**src/rtl/cpu_ctrl_pkg.sv**
```systemverilog
// Shared types and constants for the Phase-1 control sequencer: state encoding,
// opcode values, ALU op codes and IR field positions.
package cpu_ctrl_pkg;

  localparam int unsigned IR_W      = 32;
  localparam int unsigned OP_W      = 5;
  localparam int unsigned REG_IDX_W = 4;
  localparam int unsigned NUM_REGS  = 16;
  localparam int unsigned ALUOP_W   = 4;

  // IR field LSB positions; op = ir[31:27], ra = ir[26:23], rb = ir[22:19], rc = ir[18:15]
  localparam int unsigned OP_LSB = 27;
  localparam int unsigned RA_LSB = 23;
  localparam int unsigned RB_LSB = 19;
  localparam int unsigned RC_LSB = 15;

  typedef logic [OP_W-1:0]      opcode_t;
  typedef logic [REG_IDX_W-1:0] reg_idx_t;
  typedef logic [ALUOP_W-1:0]   aluop_t;

  localparam opcode_t OP_ADD  = 5'd0;
  localparam opcode_t OP_SUB  = 5'd1;
  localparam opcode_t OP_AND  = 5'd2;
  localparam opcode_t OP_OR   = 5'd3;
  localparam opcode_t OP_SHR  = 5'd4;
  localparam opcode_t OP_SHL  = 5'd5;
  localparam opcode_t OP_ROR  = 5'd6;
  localparam opcode_t OP_ROL  = 5'd7;
  localparam opcode_t OP_MUL  = 5'd8;
  localparam opcode_t OP_DIV  = 5'd9;
  localparam opcode_t OP_HALT = 5'd31;

  localparam aluop_t ALUOP_INCA = 4'hF;

  typedef enum logic [3:0] {
    IDLE,
    T0,
    T1,
    T2,
    T2B,
    T3,
    T4,
    T5,
    T6,
    HALTED
  } state_t;

  typedef struct packed {
    opcode_t  op;
    reg_idx_t ra;
    reg_idx_t rb;
    reg_idx_t rc;
  } ir_fields_t;

  // Slice the decoded fields out of the upper IR bits (ir[31:15]).
  function automatic ir_fields_t decode_ir(input logic [IR_W-1:RC_LSB] ir_hi);
    ir_fields_t f;
    f.op = ir_hi[OP_LSB +: OP_W];
    f.ra = ir_hi[RA_LSB +: REG_IDX_W];
    f.rb = ir_hi[RB_LSB +: REG_IDX_W];
    f.rc = ir_hi[RC_LSB +: REG_IDX_W];
    return f;
  endfunction

endpackage

```
**src/rtl/reg_select_decoder.sv**
```systemverilog
// Turns a GPR index plus enable into a one-hot register select (all zero when disabled).
module reg_select_decoder
  import cpu_ctrl_pkg::*;
(
  input  logic [REG_IDX_W-1:0] idx,
  input  logic                 en,
  output logic [NUM_REGS-1:0]  sel
);

  assign sel = en ? (NUM_REGS'(1) << idx) : '0;

endmodule

```
**src/rtl/cpu_control_unit.sv**
```systemverilog
// Hardwired fetch/decode/execute sequencer driving the Phase-1 datapath strobes.
// Optional feature: define CU_RETIRE_CNT_EN to add the 'retired' instruction counter port.
module cpu_control_unit
  import cpu_ctrl_pkg::*;
#(
  parameter int unsigned MEM_WAIT_MAX = 255,
  parameter int unsigned START_IN_RUN = 0
) (
  input  logic                clock,
  input  logic                clear,
  input  logic                run,
  input  logic [IR_W-1:0]     ir,
  input  logic                mem_ready,
  output logic [NUM_REGS-1:0] Rin,
  output logic [NUM_REGS-1:0] Rout,
  output logic                PCin,
  output logic                PCout,
  output logic                MARin,
  output logic                MARout,
  output logic                IRin,
  output logic                IRout,
  output logic                Yin,
  output logic                Yout,
  output logic                MDRin,
  output logic                MDRout,
  output logic                HIin,
  output logic                HIout,
  output logic                LOin,
  output logic                LOout,
  output logic                Zhighin,
  output logic                Zlowin,
  output logic                Zhighout,
  output logic                Zlowout,
  output logic                Read,
  output logic [ALUOP_W-1:0]  ALUop,
  output logic                ALU_MUL,
  output logic                ALU_DIV,
  output logic                busy,
  output logic                halted,
  output logic                fault
`ifdef CU_RETIRE_CNT_EN
  ,
  output logic [31:0]         retired
`endif
);

  localparam int unsigned    CNT_W     = (MEM_WAIT_MAX > 1) ? $clog2(MEM_WAIT_MAX) : 1;
  localparam logic [CNT_W-1:0] WAIT_LAST = CNT_W'(MEM_WAIT_MAX - 1);

  state_t           state_q, state_d;
  logic [CNT_W-1:0] wait_q, wait_d;
  logic             fault_q, fault_d;

  ir_fields_t f;
  logic       ir_unused;
  logic       op_alu, op_mul, op_div, op_halt, op_legal;

  reg_idx_t rin_idx, rout_idx;
  logic     rin_en, rout_en;

  assign f         = decode_ir(ir[IR_W-1:RC_LSB]);
  assign ir_unused = ^ir[RC_LSB-1:0];

  assign op_alu   = f.op inside {OP_ADD, OP_SUB, OP_AND, OP_OR, OP_SHR, OP_SHL, OP_ROR, OP_ROL};
  assign op_mul   = (f.op == OP_MUL);
  assign op_div   = (f.op == OP_DIV);
  assign op_halt  = (f.op == OP_HALT);
  assign op_legal = op_alu | op_mul | op_div | op_halt;

  // Next-state, memory-wait counter and sticky fault.
  always_comb begin
    state_d = state_q;
    wait_d  = wait_q;
    fault_d = fault_q;
    case (state_q)
      IDLE: begin
        if (run || (START_IN_RUN != 0)) state_d = T0;
      end
      T0: begin
        state_d = T1;
        wait_d  = '0;
      end
      T1: begin
        if (mem_ready) begin
          state_d = T2;
          wait_d  = '0;
        end else if (wait_q == WAIT_LAST) begin
          state_d = HALTED;
          fault_d = 1'b1;
        end else begin
          wait_d = wait_q + CNT_W'(1);
        end
      end
      T2:  state_d = T2B;
      T2B: state_d = T3;
      T3: begin
        if (!op_legal) begin
          state_d = HALTED;
          fault_d = 1'b1;
        end else if (op_halt) begin
          state_d = HALTED;
        end else begin
          state_d = T4;
        end
      end
      T4:      state_d = T5;
      T5:      state_d = (op_mul || op_div) ? T6 : T0;
      T6:      state_d = T0;
      HALTED:  state_d = HALTED;
      default: state_d = IDLE;
    endcase
  end

  always_ff @(posedge clock or posedge clear) begin
    if (clear) begin
      state_q <= IDLE;
      wait_q  <= '0;
      fault_q <= 1'b0;
    end else begin
      state_q <= state_d;
      wait_q  <= wait_d;
      fault_q <= fault_d;
    end
  end

  // Strobes decode the state register and the live IR, so T3 sees the IR loaded at the end of T2B.
  always_comb begin
    rin_idx  = '0;
    rin_en   = 1'b0;
    rout_idx = '0;
    rout_en  = 1'b0;
    PCin     = 1'b0;
    PCout    = 1'b0;
    MARin    = 1'b0;
    MARout   = 1'b0;
    IRin     = 1'b0;
    IRout    = 1'b0;
    Yin      = 1'b0;
    Yout     = 1'b0;
    MDRin    = 1'b0;
    MDRout   = 1'b0;
    HIin     = 1'b0;
    HIout    = 1'b0;
    LOin     = 1'b0;
    LOout    = 1'b0;
    Zhighin  = 1'b0;
    Zlowin   = 1'b0;
    Zhighout = 1'b0;
    Zlowout  = 1'b0;
    Read     = 1'b0;
    ALUop    = '0;
    ALU_MUL  = 1'b0;
    ALU_DIV  = 1'b0;
    case (state_q)
      T0: begin
        PCout = 1'b1;
        MARin = 1'b1;
        Yin   = 1'b1;
      end
      T1: begin
        Yout   = 1'b1;
        ALUop  = ALUOP_INCA;
        Zlowin = 1'b1;
        Read   = 1'b1;
      end
      T2: begin
        Zlowout = 1'b1;
        PCin    = 1'b1;
      end
      T2B: begin
        MDRout = 1'b1;
        IRin   = 1'b1;
      end
      T3: begin
        if (op_legal && !op_halt) begin
          rout_en  = 1'b1;
          rout_idx = f.rb;
          Yin      = 1'b1;
        end
      end
      T4: begin
        rout_en  = 1'b1;
        rout_idx = f.rc;
        Zlowin   = 1'b1;
        if (op_mul) begin
          ALU_MUL = 1'b1;
          Zhighin = 1'b1;
        end else if (op_div) begin
          ALU_DIV = 1'b1;
          Zhighin = 1'b1;
        end else if (op_alu) begin
          ALUop = {1'b0, f.op[2:0]};
        end
      end
      T5: begin
        Zlowout = 1'b1;
        if (op_mul || op_div) begin
          LOin = 1'b1;
        end else begin
          rin_en  = 1'b1;
          rin_idx = f.ra;
        end
      end
      T6: begin
        Zhighout = 1'b1;
        HIin     = 1'b1;
      end
      default: ;
    endcase
    // MDR only captures memory data on the cycle the read completes.
    MDRin = Read & mem_ready;
  end

  assign busy   = (state_q != IDLE) && (state_q != HALTED);
  assign halted = (state_q == HALTED);
  assign fault  = fault_q;

  reg_select_decoder u_rin_dec (
    .idx (rin_idx),
    .en  (rin_en),
    .sel (Rin)
  );

  reg_select_decoder u_rout_dec (
    .idx (rout_idx),
    .en  (rout_en),
    .sel (Rout)
  );

`ifdef CU_RETIRE_CNT_EN
  logic [31:0] retired_q;

  // Counts instructions on their final execute cycle; wraps naturally.
  always_ff @(posedge clock or posedge clear) begin
    if (clear) begin
      retired_q <= '0;
    end else if (((state_q == T5) && op_alu) || (state_q == T6)) begin
      retired_q <= retired_q + 32'd1;
    end
  end

  assign retired = retired_q;
`endif

endmodule

```
**config.mk**
```make
export PLATFORM = asap7
export DESIGN_NAME = cpu_control_unit
export DESIGN_NICKNAME = d
export VERILOG_FILES = /design/src/rtl/cpu_ctrl_pkg.sv /design/src/rtl/reg_select_decoder.sv /design/src/rtl/cpu_control_unit.sv
export SDC_FILE = /design/constraint.sdc
export NUM_CORES = 1
export LEC_CHECK = 0
export BUFFER_PORTS_ARGS = -buffer_cell BUFx4_ASAP7_75t_R
export CAP_MARGIN = 20
export CORE_UTILIZATION = 51
export CORNER = BC
export DETAILED_ROUTE_END_ITERATION = 6
export PLACE_DENSITY = 0.88
export SYNTH_ARGS = -nofsm -noshare
export SYNTH_HDL_FRONTEND = slang
export SYNTH_SLANG_ARGS = --single-unit
```
**constraint.sdc**
```tcl
# times in ps, capacitances in fF
create_clock -name clock -period 600 [get_ports clock]
set_input_delay 90 -clock clock [delete_from_list [all_inputs] [get_ports clock]]
set_output_delay 90 -clock clock [all_outputs]
set_load 0.5 [all_outputs]
```
Word-level counts from Yosys, hierarchy flattened:

Index checks and enable logic that the tools add are counted.

* bits in registers: 13
* bits of input ports: 36
* output and inout port bits: 60
* logic and storage cells: 97

* add/subtract/negate cells: 1
* eq/ne operators: 27
* shift operators: 2
* mux-type cells: 45
* bitwise logic cells: 4
* reductions and logical operators: 15

Operator list (count)
* one-hot mux 4 bit (10 select lines): 1
* 2-to-1 mux 4 bit: 9
* 2-to-1 mux 16 bit: 2
* left shift 1 x 4 -> 16 bit (first input constant): 2
* 2-to-1 mux 1 bit: 22
* equality test 5 x 3 -> 1 bit (second input constant): 4
* equality test 4 x 3 -> 1 bit (second input constant): 4
* 2-to-1 mux 8 bit: 2
* one-hot mux 4 bit (2 select lines): 2
* one-hot mux 8 bit (2 select lines): 1
* equality test 5 x 2 -> 1 bit (second input constant): 2
* equality test 5 x 4 -> 1 bit (second input constant): 2
* 2-to-1 mux 3 bit: 3
* adder 8 x 1 -> 8 bit (second input constant): 1
* equality test 4 x 2 -> 1 bit (second input constant): 2
* equality test 4 bit (second input constant): 2
* equality test 8 bit (second input constant): 1
* inequality test 2 bit (second input constant): 4
* nonzero test 8 bit: 1
* inequality test 3 bit (second input constant): 2
* one-hot mux 1 bit (2 select lines): 3
* equality test 5 x 1 -> 1 bit (second input constant): 1
* equality test 5 bit (second input constant): 1
* zero test 5 bit: 1
* 13 further kinds: 19

Logic depth before layout (Yosys ltp):

* depth in word-level cells: 10
* gate-level depth with buffers: 7
* gate-level depth less buffers: 5

By module:

A second synthesis with hierarchy kept.

* cells, all modules: 196
* area total of the unflattened synthesis: 22.832 um^2

Modules (own cells, without submodules)
* cpu_control_unit: times used 1, cells each 146, area each 17.467 um^2, sequential area each 4.928 um^2
* reg_select_decoder: times used 2, cells each 25, area each 2.683 um^2, sequential area each 0.000 um^2

Worst setup path before layout:

OpenSTA, ideal clock, no wires.

* path kind: in2out
* start: input ir[28]
* end: output Rin[9]
* data arrival time: 203.5 ps
* data required time: 510.0 ps
* slack: 306.5 ps
* stages: 6
* path buffers: 1
* cell sequence: OR2x2 > OR3x1 > AND3x1 > BUFx3 > NAND3x1 > NOR2x1

* longest elaborated chain between the ends: 6
* elaborated cells between the ends (all ways): 9
* classes of those cells: 2 x eq/ne; 1 x shift; 5 x mux; 1 x reduce/logical

RTL lines
* from (decl): line cpu_control_unit.sv:12 `input logic [IR_W-1:0] ir,`
* equality test 5 x 4 -> 1 bit (on tied branches): line cpu_control_unit.sv:65, cpu_control_unit.sv:66
* logical OR 1 bit (*): line cpu_control_unit.sv:197 `if (op_mul || op_div) begin`
* 2-to-1 mux 4 bit: line cpu_control_unit.sv:197
* 2-to-1 mux 4 bit: line cpu_control_unit.sv:154 `case (state_q)`
* left shift 1 x 4 -> 16 bit: line reg_select_decoder.sv:10 `assign sel = en ? (NUM_REGS'(1) << idx) : '0;`
* 2-to-1 mux 16 bit (*): line reg_select_decoder.sv:10
* to (decl): line cpu_control_unit.sv:14 `output logic [NUM_REGS-1:0] Rin,`

Every way passes the cells marked *; elsewhere a longest branch is shown, timed or not.

Worst setup path in the final report:

* start: register state_q[1]
* end: output Rin[6]

* longest elaborated chain between the ends: 4
* elaborated cells between the ends (all ways): 5
* classes of those cells: 1 x eq/ne; 1 x shift; 3 x mux

RTL lines
* from (decl): line cpu_control_unit.sv:50 `state_t state_q, state_d;`
* from (signal assigned): line cpu_control_unit.sv:120 `state_q <= state_d;`
* equality test 4 x 3 -> 1 bit (*): line cpu_control_unit.sv:154
* 2-to-1 mux 4 bit: line cpu_control_unit.sv:154
* left shift 1 x 4 -> 16 bit: line reg_select_decoder.sv:10
* 2-to-1 mux 16 bit (*): line reg_select_decoder.sv:10

Marks and branches as above.

==> metrics.txt <==
Reg power frac 0.230; H-tree depth 1; Pleak 19.9 nW; Distinct cells, synth 35; Design Power 0.238 mW; maxcap violations 0; WL final 522 um; setup violators final 0; Synth top area share 0.216; final hold violations 0; Avg Cell Area, Syn 0.113 um2; CP Cell Sequence INVx1 > AND3x4 > AND3x1 > AND3x1 > AND3x1 > BUFx4; via density per instance 6.39; clock sink total 13; initial core utilization 0.530; # DRC 0; diode count 0; Die ar. 75.5 um2; M3 wire len 239 um; fin area 31.0 um2; period utilization 0.594; gpl congestion 0.587; RSZ-0062 raised after global routing no; post-cts resize count 0; ranking of synthesized cells by instance count AND2x2 (31), INVx1 (18), AND3x1 (15); synthesized instance count 202; total number of vias 2071; skew final 1.74 ps; GR Util All Layers 0.0822; max incr delay on CP 68 ps; Worst slew margin 0.760; CP max FO 12; PwrDens 7690 nW/um2; Final min period 356 ps; drt initial violations 45; outcome finished clean; ys async rst share 1.00; Synth Flop Type DFFASRHQNx1; non-filler cells, final 324; Sw Pwr 0.103 mW; number of global-route vias before repair 1856; top-count cell post-synth AND2x2; first-pass GRT wire length 825 um; CP endpoint kind output pin; final slew viol count 0; clk buf depth 2; CTS tree built; M2 wire length 178 um; number of synthesized register bits 13; YS warnings 1; delay-heaviest family, CP simple AND/OR/NAND/NOR gates; Area after DPL 30.7 um2; Worst IR Drop VDD 1.92 mV; I/O pin cnt 96; worst path bufs/invs 2; Clk network pwr share 0.080; largest net degree at the start of global routing 15; Pint 0.136 mW; WL/cell 1.61 um; Rows 24; Skew-Pair Late Insertion Delay 30 ps; Reg clk slew, reported paths 17 ps; cell taking the most area after synthesis DFFASRHQNx1; Worst-Margin Slew 76.7 ps; Critical Path Start Type flip-flop; TNS Setup 0 ps; Detail Placement HPWL 451 um; Die Height 8.69 um; Die X 8.69 um; Max Freq 2810 MHz; Seq/Total Area, Yosys 0.216; # placed instances 320; Area Overhead vs Synth 35.8%; Max Used Layer M5; R2R depth 5; CP max stage cell DFFASRHQNx1; Tightest Hold Check Type flip-flop to flip-flop; antenna-violating nets left 0; hold path cells 1; cell depth of the worst setup path 6; arrival time at the worst endpoint 266 ps; CTS Buf Count 3; Cell Area, Synth 22.8 um2; switching part of the total 0.431; port buffer count 76; fin nets 313; M4 WL 76 um; Comb pwr share 0.690; hold_buf cts 0; CP most frequent cell AND3x1; share of layout cells above drive strength 1 0.493; CP Data Required Time 510 ps; postcts setup bufs 0; CTS root buffer BUFx2; Worst Setup Path Type flip-flop to output pin; Remaining Overflow, GRT 0; Synth area leaders DFFASRHQNx1 (22%), AND2x2 (12%), AND3x1 (5.8%); Core ar. 43.0 um2; router iterations before antenna repair 3; final hold slack 37.4 ps
[state kept, by name, summed over array words and instances (netlist names)]
register  count
fault         1
state_q       4
wait_q        8
[path summary, 6_finish.rpt]
path | to | slack, ps | from
worst max-delay path | Rin[6] | 244 | state_q[1]
worst min-delay path | fault | 37 | fault
worst max register to register | wait_q[7] | 385 | state_q[2]
worst min register to register | fault | 37 | fault
max in group asynchronous | wait_q[2] | 506 | clear
min in group asynchronous | wait_q[4] | 79 | clear
[stage by stage]
stage               setup slack [ps]  utilization
finish                           244        0.720
floorplan                        307            -
global placement                 251        0.713
detailed placement               251        0.713
global route                     235        0.720
CTS                              246        0.720
[power groups by stage]
| stage | Sequential [mW] | Clock [mW] | Combinational [mW] |
|---|---|---|---|
| 2_1_floorplan | 0.0393 | 0 | 0.146 |
| 3_3_place_gp | 0.0550 | 0 | 0.164 |
| 3_5_place_dp | 0.0553 | 0 | 0.165 |
| 4_1_cts | 0.0546 | 0.0193 | 0.165 |
| 5_1_grt | 0.0556 | 0.0203 | 0.171 |
| 6_report | 0.0547 | 0.0192 | 0.164 |
[kinds of logic (layout without fill, tap and decap cells)]
logic type / after synthesis / in the layout / synth area share
compound gates: 37 / 37 / 0.187
xor+xnor: 4 / 4 / 0.0281
buf+inv: 42 / 101 / 0.129
flops: 13 / 13 / 0.216
other cells: 2 / 17 / 0.00383
simple gates: 104 / 104 / 0.436
[layer usage]
layer / up-vias / track usage
M7: - / 0
M6: 0 / 0
M5: 0 / 0.0300
M4: 47 / 0.0546
M3: 149 / 0.154
M2: 1056 / 0.165
M1: 819 / -
[area by class of cell]
class,count,area [um2]
multi-input combinational,145,14.9
clock buffer,4,0.292
fill,258,12.1
timing repair buffer,76,7.76
tap,48,1.40
inverter,21,1.01
tie,17,0.744
sequential,13,4.93
[cell usage in the layout, fill, tap and decap left out]
cell         count
AND2x2          31
AND2x4           1
AND3x1          15
AND3x4           2
AND4x1           4
AND4x2           2
AND5x1           5
AO211x2          1
AO21x1          11
AO221x1          1
AO32x1           5
AOI211x1         3
AOI21x1          5
BUFx2            4
BUFx4           76
DFFASRHQNx1     13
INVx1           18
INVx2            1
INVx3            1
INVx4            1
NAND2x1         11
NAND3x1          2
NOR2x1          12
OA211x2          4
OA21x2           4
OAI21x1          3
OR2x2            3
OR3x1            8
OR3x4            1
OR4x1            6
OR5x1            1
TIEHIx1         13
TIELOx1          4
XOR2x2           4
No activity file was read; power rests on OpenSTA's default activity.
